`src/rtl/video_fetch_fifo_pkg.sv`:
```
// Shared defaults and FSM state encodings for the video fetch FIFO.
package video_fetch_fifo_pkg;
   localparam int DEPTH_DEF = 8;
   localparam int DW_DEF    = 16;
   localparam int FW_W      = 7;

   typedef enum logic [1:0] {
      ST_IDLE  = 2'd0,
      ST_FETCH = 2'd1,
      ST_DRAIN = 2'd2
   } fetch_state_t;
endpackage

```
`src/rtl/video_fetch_fifo_if.sv`:
```
// DRAM-side request/return and pixel-side pop signals of the video fetch FIFO.
interface video_fetch_fifo_if #(
   parameter int DW = video_fetch_fifo_pkg::DW_DEF
);
   logic          video_go;
   logic          video_next;
   logic          video_strobe;
   logic [DW-1:0] video_data;
   logic          pop_req;
   logic [DW-1:0] pop_data;
   logic          pop_valid;

   modport slave (
      output video_go, pop_data, pop_valid,
      input  video_next, video_strobe, video_data, pop_req
   );

   modport master (
      input  video_go, pop_data, pop_valid,
      output video_next, video_strobe, video_data, pop_req
   );
endinterface

```
`src/rtl/video_fifo_mem.sv`:
```
// DEPTH x DW word FIFO with occupancy count, synchronous flush and registered pop output.
module video_fifo_mem
   import video_fetch_fifo_pkg::*;
#(
   parameter  int DEPTH = DEPTH_DEF,
   parameter  int DW    = DW_DEF,
   localparam int AW    = $clog2(DEPTH),
   localparam int CW    = AW + 1
) (
   input  logic          clk,
   input  logic          rst_n,
   input  logic          flush,
   input  logic          push,
   input  logic [DW-1:0] wr_data,
   input  logic          pop,
   output logic [DW-1:0] rd_data,
   output logic          rd_valid,
   output logic [CW-1:0] count,
   output logic          empty
);
   logic [DW-1:0] mem [DEPTH];
   logic [AW-1:0] wr_ptr;
   logic [AW-1:0] rd_ptr;
   logic          full;
   logic          push_ok;
   logic          pop_ok;

   assign empty   = (count == '0);
   assign full    = (count == CW'(DEPTH));
   assign pop_ok  = pop & ~empty;
   // a pop in the same cycle frees the slot, so a push on full still lands
   assign push_ok = push & (~full | pop_ok);

   always_ff @(posedge clk) begin
      if (push_ok && !flush) mem[wr_ptr] <= wr_data;
   end

   always_ff @(posedge clk or negedge rst_n) begin
      if (!rst_n) begin
         wr_ptr   <= '0;
         rd_ptr   <= '0;
         count    <= '0;
         rd_data  <= '0;
         rd_valid <= 1'b0;
      end else if (flush) begin
         wr_ptr   <= '0;
         rd_ptr   <= '0;
         count    <= '0;
         rd_valid <= 1'b0;
      end else begin
         if (push_ok) wr_ptr <= wr_ptr + AW'(1);
         if (pop_ok) begin
            rd_ptr  <= rd_ptr + AW'(1);
            rd_data <= mem[rd_ptr];
         end
         rd_valid <= pop_ok;
         count    <= count + CW'(push_ok) - CW'(pop_ok);
      end
   end

   a_no_push_full : assert property (@(posedge clk) disable iff (!rst_n)
      !(push && full && !pop_ok && !flush))
      else $error("word dropped: push into full FIFO");
endmodule

```
`src/rtl/video_fetch_fifo.sv`:
```
// Per-line DRAM fetch sequencer feeding a small word FIFO toward the pixel serializer.
// Build option VIDEO_FETCH_STATS_EN adds underrun_cnt, a per-frame underrun event counter.
//
// state    | meaning
// ST_IDLE  | no fetch for this line (blank line, zero words, or line done)
// ST_FETCH | issuing requests while FIFO + in-flight words leave room
// ST_DRAIN | all requests issued, waiting for outstanding read data
module video_fetch_fifo
   import video_fetch_fifo_pkg::*;
#(
   parameter int DEPTH = DEPTH_DEF,
   parameter int DW    = DW_DEF
) (
   input  logic            clk,
   input  logic            rst_n,
   input  logic            line_start,
   input  logic            vpix,
   input  logic [FW_W-1:0] fetch_words,
   video_fetch_fifo_if.slave bus,
   output logic            underrun
`ifdef VIDEO_FETCH_STATS_EN
   ,
   output logic [7:0]      underrun_cnt
`endif
);
   localparam int          CW      = $clog2(DEPTH) + 1;
   localparam logic [CW:0] DEPTH_L = (CW+1)'(DEPTH);

   fetch_state_t    state, state_nxt;
   logic [FW_W-1:0] fw_q;
   logic [FW_W-1:0] issued;
   logic [CW-1:0]   inflight, inflight_nxt;
   logic [CW-1:0]   discard;
   logic [CW-1:0]   count;
   logic            empty;
   logic            accept;
   logic            push;
   logic            pop;
   logic [DW-1:0]   rd_data;
   logic            rd_valid;

   assign bus.video_go = (state == ST_FETCH) && (({1'b0, count} + {1'b0, inflight}) < DEPTH_L);
   assign accept       = bus.video_next & bus.video_go;
   assign push         = bus.video_strobe && (discard == '0) && !line_start;
   assign pop          = bus.pop_req && !line_start;
   assign bus.pop_data = rd_data;
   assign bus.pop_valid = rd_valid;

   always_comb begin
      inflight_nxt = inflight;
      case ({accept, bus.video_strobe})
         2'b10:   if (inflight != CW'(DEPTH)) inflight_nxt = inflight + CW'(1);
         2'b01:   if (inflight != '0)         inflight_nxt = inflight - CW'(1);
         default: inflight_nxt = inflight;
      endcase
   end

   always_comb begin
      state_nxt = state;
      if (line_start) begin
         state_nxt = (vpix && fetch_words != '0) ? ST_FETCH : ST_IDLE;
      end else begin
         case (state)
            ST_IDLE:  state_nxt = ST_IDLE;
            // leave on the last grant itself so no extra request slips out
            ST_FETCH: if (accept && (issued + FW_W'(1)) == fw_q) state_nxt = ST_DRAIN;
            ST_DRAIN: if (inflight == '0) state_nxt = ST_IDLE;
            default:  state_nxt = ST_IDLE;
         endcase
      end
   end

   always_ff @(posedge clk or negedge rst_n) begin
      if (!rst_n) begin
         state    <= ST_IDLE;
         fw_q     <= '0;
         issued   <= '0;
         inflight <= '0;
         discard  <= '0;
         underrun <= 1'b0;
      end else begin
         state    <= state_nxt;
         inflight <= inflight_nxt;
         if (line_start) begin
            // everything still outstanding belongs to the old line
            fw_q     <= fetch_words;
            issued   <= '0;
            discard  <= inflight_nxt;
            underrun <= 1'b0;
         end else begin
            if (accept) issued <= issued + FW_W'(1);
            if (bus.video_strobe && discard != '0) discard <= discard - CW'(1);
            if (bus.pop_req && empty) underrun <= 1'b1;
         end
      end
   end

`ifdef VIDEO_FETCH_STATS_EN
   logic blank_seen;

   always_ff @(posedge clk or negedge rst_n) begin
      if (!rst_n) begin
         underrun_cnt <= '0;
         blank_seen   <= 1'b0;
      end else if (line_start) begin
         if (!vpix) begin
            blank_seen <= 1'b1;
         end else if (blank_seen) begin
            blank_seen   <= 1'b0;
            underrun_cnt <= '0;
         end
      end else if (bus.pop_req && empty && underrun_cnt != 8'hff) begin
         underrun_cnt <= underrun_cnt + 8'd1;
      end
   end
`endif

   video_fifo_mem #(
      .DEPTH (DEPTH),
      .DW    (DW)
   ) u_mem (
      .clk      (clk),
      .rst_n    (rst_n),
      .flush    (line_start),
      .push     (push),
      .wr_data  (bus.video_data),
      .pop      (pop),
      .rd_data  (rd_data),
      .rd_valid (rd_valid),
      .count    (count),
      .empty    (empty)
   );
endmodule

```
`src/flat_wrapper.sv`:
```
// flat-port wrapper written by rule: the top's interface ports become plain ports
module video_fetch_fifo_flat import video_fetch_fifo_pkg::*;
#(
   parameter int DEPTH = DEPTH_DEF,
   parameter int DW    = DW_DEF
)
  (clk, rst_n, line_start, vpix, fetch_words, underrun, bus_video_go, bus_pop_data, bus_pop_valid, bus_video_next, bus_video_strobe, bus_video_data, bus_pop_req);
  video_fetch_fifo_if #(.DW(DW)) bus_i ();
  input  logic clk;
  input  logic rst_n;
  input  logic line_start;
  input  logic vpix;
  input  logic [FW_W-1:0] fetch_words;
  output logic underrun;
  output wire logic [$bits(bus_i.video_go)-1:0] bus_video_go;
  output wire logic [$bits(bus_i.pop_data)-1:0] bus_pop_data;
  output wire logic [$bits(bus_i.pop_valid)-1:0] bus_pop_valid;
  input wire logic [$bits(bus_i.video_next)-1:0] bus_video_next;
  input wire logic [$bits(bus_i.video_strobe)-1:0] bus_video_strobe;
  input wire logic [$bits(bus_i.video_data)-1:0] bus_video_data;
  input wire logic [$bits(bus_i.pop_req)-1:0] bus_pop_req;
  assign bus_video_go = bus_i.video_go;
  assign bus_pop_data = bus_i.pop_data;
  assign bus_pop_valid = bus_i.pop_valid;
  assign bus_i.video_next = bus_video_next;
  assign bus_i.video_strobe = bus_video_strobe;
  assign bus_i.video_data = bus_video_data;
  assign bus_i.pop_req = bus_pop_req;
  video_fetch_fifo #(.DEPTH(DEPTH), .DW(DW)) u_core (.clk(clk), .rst_n(rst_n), .line_start(line_start), .vpix(vpix), .fetch_words(fetch_words), .bus(bus_i), .underrun(underrun));
endmodule
```
`config.mk`:
```
export PLATFORM = ihp-sg13g2
export DESIGN_NAME = video_fetch_fifo_flat
export DESIGN_NICKNAME = d
export VERILOG_FILES = /design/src/rtl/video_fetch_fifo_pkg.sv /design/src/rtl/video_fetch_fifo_if.sv /design/src/rtl/video_fifo_mem.sv /design/src/rtl/video_fetch_fifo.sv /design/src/flat_wrapper.sv
export SDC_FILE = /design/constraint.sdc
export NUM_CORES = 1
export LEC_CHECK = 0
export ABC_AREA = 1
export BUFFER_PORTS_ARGS = -buffer_cell sg13g2_buf_2
export CAP_MARGIN = 40
export CORE_MARGIN = 25
export CORE_UTILIZATION = 40
export DETAILED_ROUTE_END_ITERATION = 7
export GPL_TIMING_DRIVEN = 0
export MAX_ROUTING_LAYER = Metal4
export PLACE_DENSITY_LB_ADDON = 0.2
export SLEW_MARGIN = 20
export SYNTH_ARGS = -nofsm -noshare
export SYNTH_HDL_FRONTEND = slang
export SYNTH_HIERARCHICAL = 1
export SYNTH_SLANG_ARGS = --single-unit
export TNS_END_PERCENT = 100
```
`constraint.sdc`:
```
create_clock -name clk -period 1.24 [get_ports clk]
set_input_delay 0.062 -clock clk [delete_from_list [all_inputs] [get_ports clk]]
set_output_delay 0.062 -clock clk [all_outputs]
set_load 0.05 [all_outputs]
```
==> results of run 1 <==
-- per-stage QoR --
step / TNS (ps) / setup WS [ps]
detailed placement: -104610 / -875
global route: -61570 / -514
finish: -45950 / -405
global placement: -47650 / -404
floorplan: -1760 / -43.4
CTS: -37370 / -325
-- routing by layer --
metal | share of wire (%) | routed length, um | global-route usage [%]
Metal2 | 51 | 20600 | 19.9
Metal3 | 44 | 17500 | 13.6
Metal4 | 5.2 | 2090 | 0.654
Metal5 | 0 | 0 | -
-- kinds of logic (layout without fill, tap and decap cells) --
kind of cell,after synthesis,in the layout
compound gates,279,279
xor+xnor,7,7
buf+inv,141,417
flops,180,180
mux,11,11
other cells,1,128
simple gates,375,375
-- worst max-delay path by stage --
stage | from | cells past startpoint | end
after floorplan | u_core/discard[0] | 12 | u_core/u_mem/mem[1][0]
after global placement | line_start | 10 | u_core/u_mem/mem[0][8]
after detailed placement | line_start | 15 | u_core/u_mem/mem[1][9]
after CTS | u_core/discard[0] | 13 | u_core/u_mem/mem[3][10]
after global routing | u_core/discard[1] | 14 | u_core/u_mem/mem[6][14]
final | u_core/discard[1] | 13 | u_core/u_mem/mem[5][14]
-- Yosys cell counts (all sizes together), types with 5 or more instances --
library cell  count
nand2           221
o21ai           204
dfrbpq          180
inv              88
a21oi            66
buf              53
nor2             52
nand2b           40
nand3            38
mux2             11
nor2b            11
nor3              9
a221oi            5
xnor2             5
-- registers in the layout, summed over array words and instances (netlist names), 2 cells and up --
signal,flops
u_core/u_mem/count,4
u_core/u_mem/rd_data,16
u_core/u_mem/mem,128
u_core/state,2
u_core/discard,4
u_core/u_mem/wr_ptr,3
u_core/issued,7
u_core/u_mem/rd_ptr,3
u_core/fw_q,7
u_core/inflight,4
-- worst max-delay path, cell delays in order, from the launching register on --
cell      delay [ps]
dfrbpq_2         180
nand2b_2         110
nor2_2            60
buf_1             80
nand2b_1         100
nor3_2           140
nand2_2          100
nor2_2            80
inv_2             40
nor2_2           130
nand2_2          170
buf_8            130
buf_16            80
o21ai_1          100
-- area by class of cell --
cell class	count	area (um2)	area share, %
multi-input cells	672	6140	27.3
clock inverters	12	65.3	0.291
repair buffers	216	3310	14.7
plain buffers	52	1190	5.28
inverters	88	503	2.24
flip-flops and latches	180	8840	39.3
clock buffers	49	1500	6.69
tie cells	128	929	4.13
-- repair_timing --
action                                  CTS  global route
setup buffers                            57            56
hold endpoints to repair                 21             0
pin swaps                                18            39
resized for setup                       164           154
hold buffers                             15             0
endpoints found under the setup margin  162           170
-- power by group --
group | internal, W | switching (W)
clock network | 0.00386 | 0.00195
registers | 0.00878 | 0.000279
logic | 0.00120 | 0.00180
-- placed cells by master, fill, tap and decap left out, types with 3 or more instances in the layout --
master         count
a21oi_1           55
a21oi_2           11
a221oi_1           5
a22oi_1            3
buf_1             87
buf_16            52
buf_2             69
buf_4              9
buf_8             85
dfrbpq_1         170
dfrbpq_2          10
dlygate4sd3_1     15
inv_1             91
inv_2              7
mux2_1            11
nand2_1          168
nand2_2           53
nand2b_1          39
nand3_1           38
nand4_1            3
nor2_1            37
nor2_2            15
nor2b_1            7
nor2b_2            4
nor3_1             5
nor3_2             4
o21ai_1          204
tiehi            128
xnor2_1            5
==> impl_metrics.json, run 1 <==
{
  "grt_overflow_total": 0,
  "dieWidth_um": 248,
  "drv_cap": 0,
  "ctsHtreeMaxLevel": 5,
  "timing.fmax_mhz": 608,
  "cts_buffers": 49,
  "fin_worst_skew_ps": 5.29,
  "yosys.area_share.simple_pct": 19.2,
  "r2r-end": "u_core/u_mem/mem[5][14]",
  "drc_errors": 0,
  "reg2reg_depth": 13,
  "clockRootBuffer": "buf_8",
  "hold_ws_ps": 29.7,
  "grt_pass1_vias": 8073,
  "n_fill_cell": 2046,
  "cp-end-kind": "flip-flop",
  "crit_required_ps": 1470,
  "post-route-period-util_pct": 133,
  "synth_comb_area_leader": "simple AND/OR/NAND/NOR gates",
  "worst_hold_path.endpoint": "u_core/u_mem/mem[7][5]",
  "fp-row-count": 52,
  "min-delay-start": "bus_video_data[5]",
  "ff2ff_setup_slack_ps": -400,
  "ant_nets": 0,
  "synth_area_um2": 15700,
  "synthXorXnorAreaFrac_pct": 0.647,
  "yosysTopAreaCellShare_pct": 56.1,
  "drv_fanout": 1,
  "worstHoldPathType": "in2reg",
  "fin_nets": 1417,
  "antenna_cells": 0,
  "critPathMaxFanout": 8,
  "min_path_cells": 3,
  "start_kind": "flip-flop",
  "gp_congestion": 0.616,
  "drt_wl_total_um": 40200,
  "syn_inst": 994,
  "synth-compound-area-share_pct": 16.3,
  "fin_util_pct": 57.8,
  "portBuffers": 47,
  "rsz0062_at_grt": "yes",
  "hold_violations": 0,
  "hpwlAfterDp_um": 27700,
  "area_delta_synth_final_pct": 43.0,
  "grt_usage_pct": 11.6,
  "ys.flop_type": "dfrbpq_1",
  "drt_iter0_drc": 417,
  "place_inst": 1226,
  "syn_area_per_cell_um2": 15.8,
  "ir_drop_uv": 13900,
  "grt_max_degree": 17,
  "p_per_area_nw_per_um2": 795,
  "synth.area.top_cells": "dfrbpq_1, o21ai_1, nand2_1",
  "yosysWarnings": 5,
  "maxSlewViolCount": 0,
  "synth_top_cell_by_area": "dfrbpq_1",
  "setup_viol": 135,
  "grt_pass1_wl_um": 58200,
  "ios": 49,
  "timing.rr.start": "u_core/discard[1]",
  "fin_cells": 1397,
  "muxShareOfSynthArea_pct": 1.27,
  "failed_checks": "fanout limit, setup timing",
  "final_cell_area_um2": 22500,
  "dr_total_vias": 8025,
  "drive_above_1_share_pct": 23.0,
  "p_leak_nw": 1200,
  "viasPerCell": 5.74,
  "first_pass_iters": 4,
  "power.total_w": 0.0179,
  "die_h_um": 248,
  "worstMarginPinSlew_ps": 326,
  "slew_headroom_pct": 87.0,
  "clockBufferDepth": 3,
  "synth_seq_cells": 180,
  "tap_cells": 0,
  "ys_types": 27,
  "fin_crit_ps": 1640,
  "outcome": "complete, but fails checks",
  "cts_sinks": 180,
  "initial_utilization_pct": 40.4,
  "antenna_found_initial": 0,
  "path_clk_slew_ps": 30,
  "cts_tree": "built",
  "wl_per_cell_um": 28.8,
  "core-area_um2": 38900,
  "place_area_um2": 17500,
  "fin_ws_ps": -405,
  "clk_latency_ps": 370,
  "critPathKind": "reg2reg",
  "crit_arrival_ps": 1880,
  "dieArea_um2": 61600,
  "synth.yosys.seq_area_share_pct": 56.1
}
Power figures use the tool's default switching activity.
==> run 2, diff against run 1 <==
- PLACE_DENSITY_LB_ADDON: 0.2 -> not set
==> impl_metrics.json, run 2 (synthesis results as in run 1) <==
{
  "outcome": "complete, but fails checks",
  "failed_checks": "fanout limit, setup timing",
  "grt_usage_pct": 11.9,
  "drt_wl_total_um": 41400,
  "fp-row-count": 52,
  "critPathMaxFanout": 8,
  "p_int_w": 0.0138,
  "dr_total_vias": 8289,
  "post-route-period-util_pct": 127,
  "ant_nets": 0,
  "wl_per_cell_um": 30.0,
  "fin_nets": 1401,
  "clk_latency_ps": 380,
  "grt_pass1_vias": 8194,
  "drive_above_1_share_pct": 25.9,
  "core-area_um2": 38900,
  "reg2reg_depth": 14,
  "hold_ws_ps": 16.7,
  "p_comb_share_pct": 16.8,
  "clkPwrFrac_pct": 32.5,
  "clockRootBuffer": "buf_8",
  "viasPerCell": 6.00,
  "clockBufferDepth": 3,
  "cp-end-kind": "flip-flop",
  "slew_headroom_pct": 86.7,
  "worstMarginPinSlew_ps": 335,
  "largestRegisters": "u_core/u_mem/mem: 128 flops, u_core/u_mem/rd_data: 16 flops",
  "drv_fanout": 1,
  "fin_util_pct": 58.5,
  "hpwlAfterDp_um": 27100,
  "grt_overflow_total": 0,
  "drc_errors": 0,
  "timing.fmax_mhz": 637,
  "min_path_cells": 3,
  "power.share.switching_pct": 22.8,
  "first_pass_iters": 4,
  "tap_cells": 0,
  "power.total_w": 0.0179,
  "path_clk_slew_ps": 30,
  "p_seq_share_pct": 50.8,
  "gp_congestion": 0.606,
  "fin_ws_ps": -329,
  "critPathKind": "reg2reg",
  "maxSlewViolCount": 0,
  "crit_arrival_ps": 1800,
  "worstHoldPathType": "in2reg",
  "dieArea_um2": 61600,
  "cts_sinks": 180,
  "ir_drop_uv": 16600,
  "netSwitchingPower_w": 0.00408,
  "hold_violations": 0,
  "mostFrequentLayoutCells": "o21ai_1, dfrbpq_1, nand2_1, tiehi, inv_1",
  "fin_worst_skew_ps": 13.7,
  "initial_utilization_pct": 40.4,
  "start_kind": "flip-flop",
  "fin_crit_ps": 1570,
  "cts_buffers": 49,
  "die_h_um": 248,
  "setup_viol": 135,
  "portBuffers": 47,
  "p_per_area_nw_per_um2": 786,
  "drv_cap": 0,
  "rsz0062_at_grt": "yes",
  "crit_required_ps": 1470,
  "antenna_found_initial": 0,
  "grt_pass1_wl_um": 60300,
  "ios": 49,
  "drt_iter0_drc": 580,
  "place_ws_ps": -822,
  "dieWidth_um": 248,
  "largest_reg_flops": 128,
  "fin_cells": 1381,
  "area_delta_synth_final_pct": 44.7,
  "place_inst": 1225,
  "largest-register": "u_core/u_mem/mem",
  "grt_max_degree": 17,
  "p_leak_nw": 1210,
  "ctsHtreeMaxLevel": 5,
  "cts_tree": "built",
  "final_common_cell": "o21ai_1",
  "antenna_cells": 0
}
run 2: changes by cell type in the layout (fill, tap and decap cells not counted), sizes merged:
cell / previous run / this run
buf: 302 / 285
dlygate4sd3: 15 / 16
run 2: worst paths after layout:
kind / start / to / slack [ps]
worst max-delay path: u_core/discard[0] / u_core/u_mem/mem[3][2] / -330
worst min-delay path: bus_video_data[8] / u_core/u_mem/mem[0][8] / 20
worst max register to register: u_core/discard[0] / u_core/u_mem/mem[3][2] / -330
worst min register to register: u_core/u_mem/mem[5][13] / u_core/u_mem/mem[5][13] / 290
max in group asynchronous: rst_n / u_core/state[0] / 360
min in group asynchronous: rst_n / u_core/u_mem/rd_data[1] / 140
run 2: repair_timing:
action	4_1_cts	5_1_grt
gates resized for setup	272	85
endpoints found under the setup margin	155	163
pin swaps	22	32
hold endpoints to repair	16	0
setup buffers	70	16
hold buffers	16	0
run 2: worst max-delay path, cell delays in order (launching register included):
cell	delay [ps]
dfrbpq_2	180
inv_2	30
nand2b_1	80
nor2_2	70
nand2b_1	100
nor3_2	120
nand2_2	100
nor2_2	80
inv_2	40
nor2_2	120
nand2_2	80
buf_8	110
buf_16	80
buf_16	70
o21ai_1	140
run 2: through the flow:
step                      TNS, ps  cell area [um2]
final                      -31520            22700
after global routing       -47570            22700
after CTS                  -37340            22000
after detailed placement   -94780            17500
after global placement     -39240            17100
after floorplan             -1760            16700
run 2: area by class of cell:
type | instances | area [um2]
tie | 128 | 929
clock buffer | 49 | 1500
inverter | 88 | 494
buffer | 51 | 1220
fill | 1930 | 16100
sequential | 180 | 8840
timing repair buffer | 201 | 3450
clock inverter | 12 | 65.3
multi-input combinational | 672 | 6250
run 2: metal layers:
metal | wire length [um] | GRT usage [%]
Metal4 | 2680 | 0.633
Metal2 | 21200 | 21.3
Metal5 | 0 | -
Metal3 | 17600 | 13.5
run 2: power groups by stage:
| stage | Combinational (W) | Clock [W] | Sequential, W |
|---|---|---|---|
| finish | 0.00300 | 0.00581 | 0.00908 |
| global route | 0.00327 | 0.00609 | 0.00913 |
| CTS | 0.00276 | 0.00580 | 0.00906 |
| detailed placement | 0.00241 | 0 | 0.00911 |
| global placement | 0.00231 | 0 | 0.00910 |
| floorplan | 0.00124 | 0 | 0.00947 |
==> run 3, diff against run 2 <==
- PLACE_DENSITY: not set -> 0.69
==> impl_metrics.json, run 3 (synthesis results as in run 1) <==
{
  "outcome": "complete, but fails checks",
  "failed_checks": "fanout limit, setup timing",
  "start_kind": "flip-flop",
  "setup.worst_path.start": "u_core/discard[0]",
  "viasPerCell": 6.05,
  "clk_latency_ps": 380,
  "largest_reg_flops": 128,
  "p_leak_nw": 1230,
  "ant_nets": 0,
  "clockRootBuffer": "buf_8",
  "slew_headroom_pct": 87.4,
  "dieArea_um2": 61600,
  "dieWidth_um": 248,
  "grt_max_degree": 17,
  "portBuffers": 47,
  "wl_metal2_um": 20900,
  "drt_wl_total_um": 40500,
  "wl_metal3_um": 16600,
  "wl_metal4_um": 2950,
  "hold_violations": 0,
  "setup_viol": 134,
  "maxSlewViolCount": 0,
  "wl_per_cell_um": 29.4,
  "grt_pass1_wl_um": 57800,
  "grt_overflow_total": 0,
  "r2r-end": "u_core/u_mem/mem[3][15]",
  "post-route-period-util_pct": 130,
  "antenna_cells": 0,
  "p_per_area_nw_per_um2": 800,
  "cts_tree": "built",
  "crit_path_end": "u_core/u_mem/mem[3][15]",
  "hpwlAfterDp_um": 27000,
  "ff2ff_setup_slack_ps": -370,
  "grt_usage_pct": 11.3,
  "highest_layer": "Metal4",
  "place_inst": 1226,
  "fin_crit_ps": 1610,
  "largest-register": "u_core/u_mem/mem",
  "grt_pass1_vias": 8033,
  "initial_utilization_pct": 40.4,
  "first_pass_iters": 5,
  "final_cell_area_um2": 22200,
  "mostFrequentLayoutCells": "o21ai_1, dfrbpq_1, nand2_1, tiehi, inv_1",
  "dr_total_vias": 8330,
  "fin_ws_ps": -373,
  "final_common_cell": "o21ai_1",
  "reg2reg_depth": 13,
  "antenna_found_initial": 0,
  "fin_cells": 1377,
  "drv_cap": 0,
  "fin_worst_skew_ps": 19.6,
  "die_h_um": 248,
  "clockBufferDepth": 3,
  "area_delta_synth_final_pct": 41.1,
  "ios": 49,
  "crit_arrival_ps": 1840,
  "crit_required_ps": 1470,
  "tap_cells": 0,
  "ir_drop_uv": 13900,
  "min-delay-start": "bus_video_strobe",
  "cp-end-kind": "flip-flop",
  "drc_errors": 0,
  "critPathMaxFanout": 4,
  "cts_sinks": 180,
  "gp_congestion": 0.628,
  "drv_fanout": 1,
  "worstHoldPathType": "in2reg",
  "timing.fmax_mhz": 620,
  "worstMarginPinSlew_ps": 316,
  "timing.rr.start": "u_core/discard[0]",
  "largestRegisters": "u_core/u_mem/mem: 128 flops, u_core/u_mem/rd_data: 16 flops",
  "ctsHtreeMaxLevel": 5,
  "drt_iter0_drc": 583,
  "final.setup.tns_ps": -40120,
  "fp-row-count": 52,
  "path_clk_slew_ps": 30,
  "place_area_um2": 17500,
  "cts_buffers": 49,
  "fin_nets": 1396,
  "rsz0062_at_grt": "yes",
  "critPathKind": "reg2reg",
  "drive_above_1_share_pct": 26.0,
  "core-area_um2": 38900
}
## run 3: cell count changes in the layout (fill, tap and decap cells not counted), sizes merged
cell,delta
dlygate4sd3,-2
buf,-2
## run 3: area by class of cell
class                   count  area, um2
fillers                  1998      16700
tie cells                 128        929
repair buffers            196       3100
multi-input cells         672       6270
clock buffers              50       1510
plain buffers              51        958
flip-flops and latches    180       8840
inverters                  88        492
clock inverters            12       65.3
## run 3: what timing repair did
action                                  CTS  global route
hold buffers                             14             0
resized for setup                       206           129
hold endpoints to repair                 17             0
pin swaps                                26            38
cloned                                    0             0
endpoints found under the setup margin  156           163
setup buffers                            70            25
## run 3: metal layers
layer,global-route usage (%),vias to the layer above
Metal2,20.5,3866
Metal3,12.7,417
Metal4,0.422,0
Metal5,-,-
Metal1,-,4047
## run 3: report_power, final
group          internal [W]  switching, W  total, W
Clock               0.00387       0.00195   0.00582
Combinational       0.00104       0.00180   0.00285
Sequential          0.00878      0.000302   0.00908
Total                0.0137       0.00406    0.0177
## run 3: worst max-delay path, stage by stage (launching register included)
cell and delay, ps:
dfrbpq_2 180, inv_2 30, nand2b_1 80, nor2_2 70
nand2b_1 110, nor3_2 120, nand2_2 100, nor2_2 80
inv_2 40, nor2_2 130, nand2_2 190, buf_8 130
buf_8 70, o21ai_1 100
## run 3: worst min path at each step
stage	to	slack, ps	depth (start not counted)
after global placement	u_core/fw_q[2]	240	3
final	u_core/inflight[1]	20	5
after CTS	u_core/inflight[1]	3	5
after global routing	u_core/inflight[1]	0.3	5
after detailed placement	u_core/fw_q[4]	240	3
after floorplan	u_core/discard[1]	160	0
## run 3: metrics by stage
stage	power, W	utilization, %	hold slack, ps	worst slack (ps)
2_1_floorplan	0.0107	-	159	-43.4
3_3_place_gp	0.0114	44.0	241	-327
3_5_place_dp	0.0115	45.1	242	-738
4_1_cts	0.0175	54.4	2.63	-319
5_1_grt	0.0183	57.0	0.258	-526
6_report	0.0177	57.0	18.4	-373
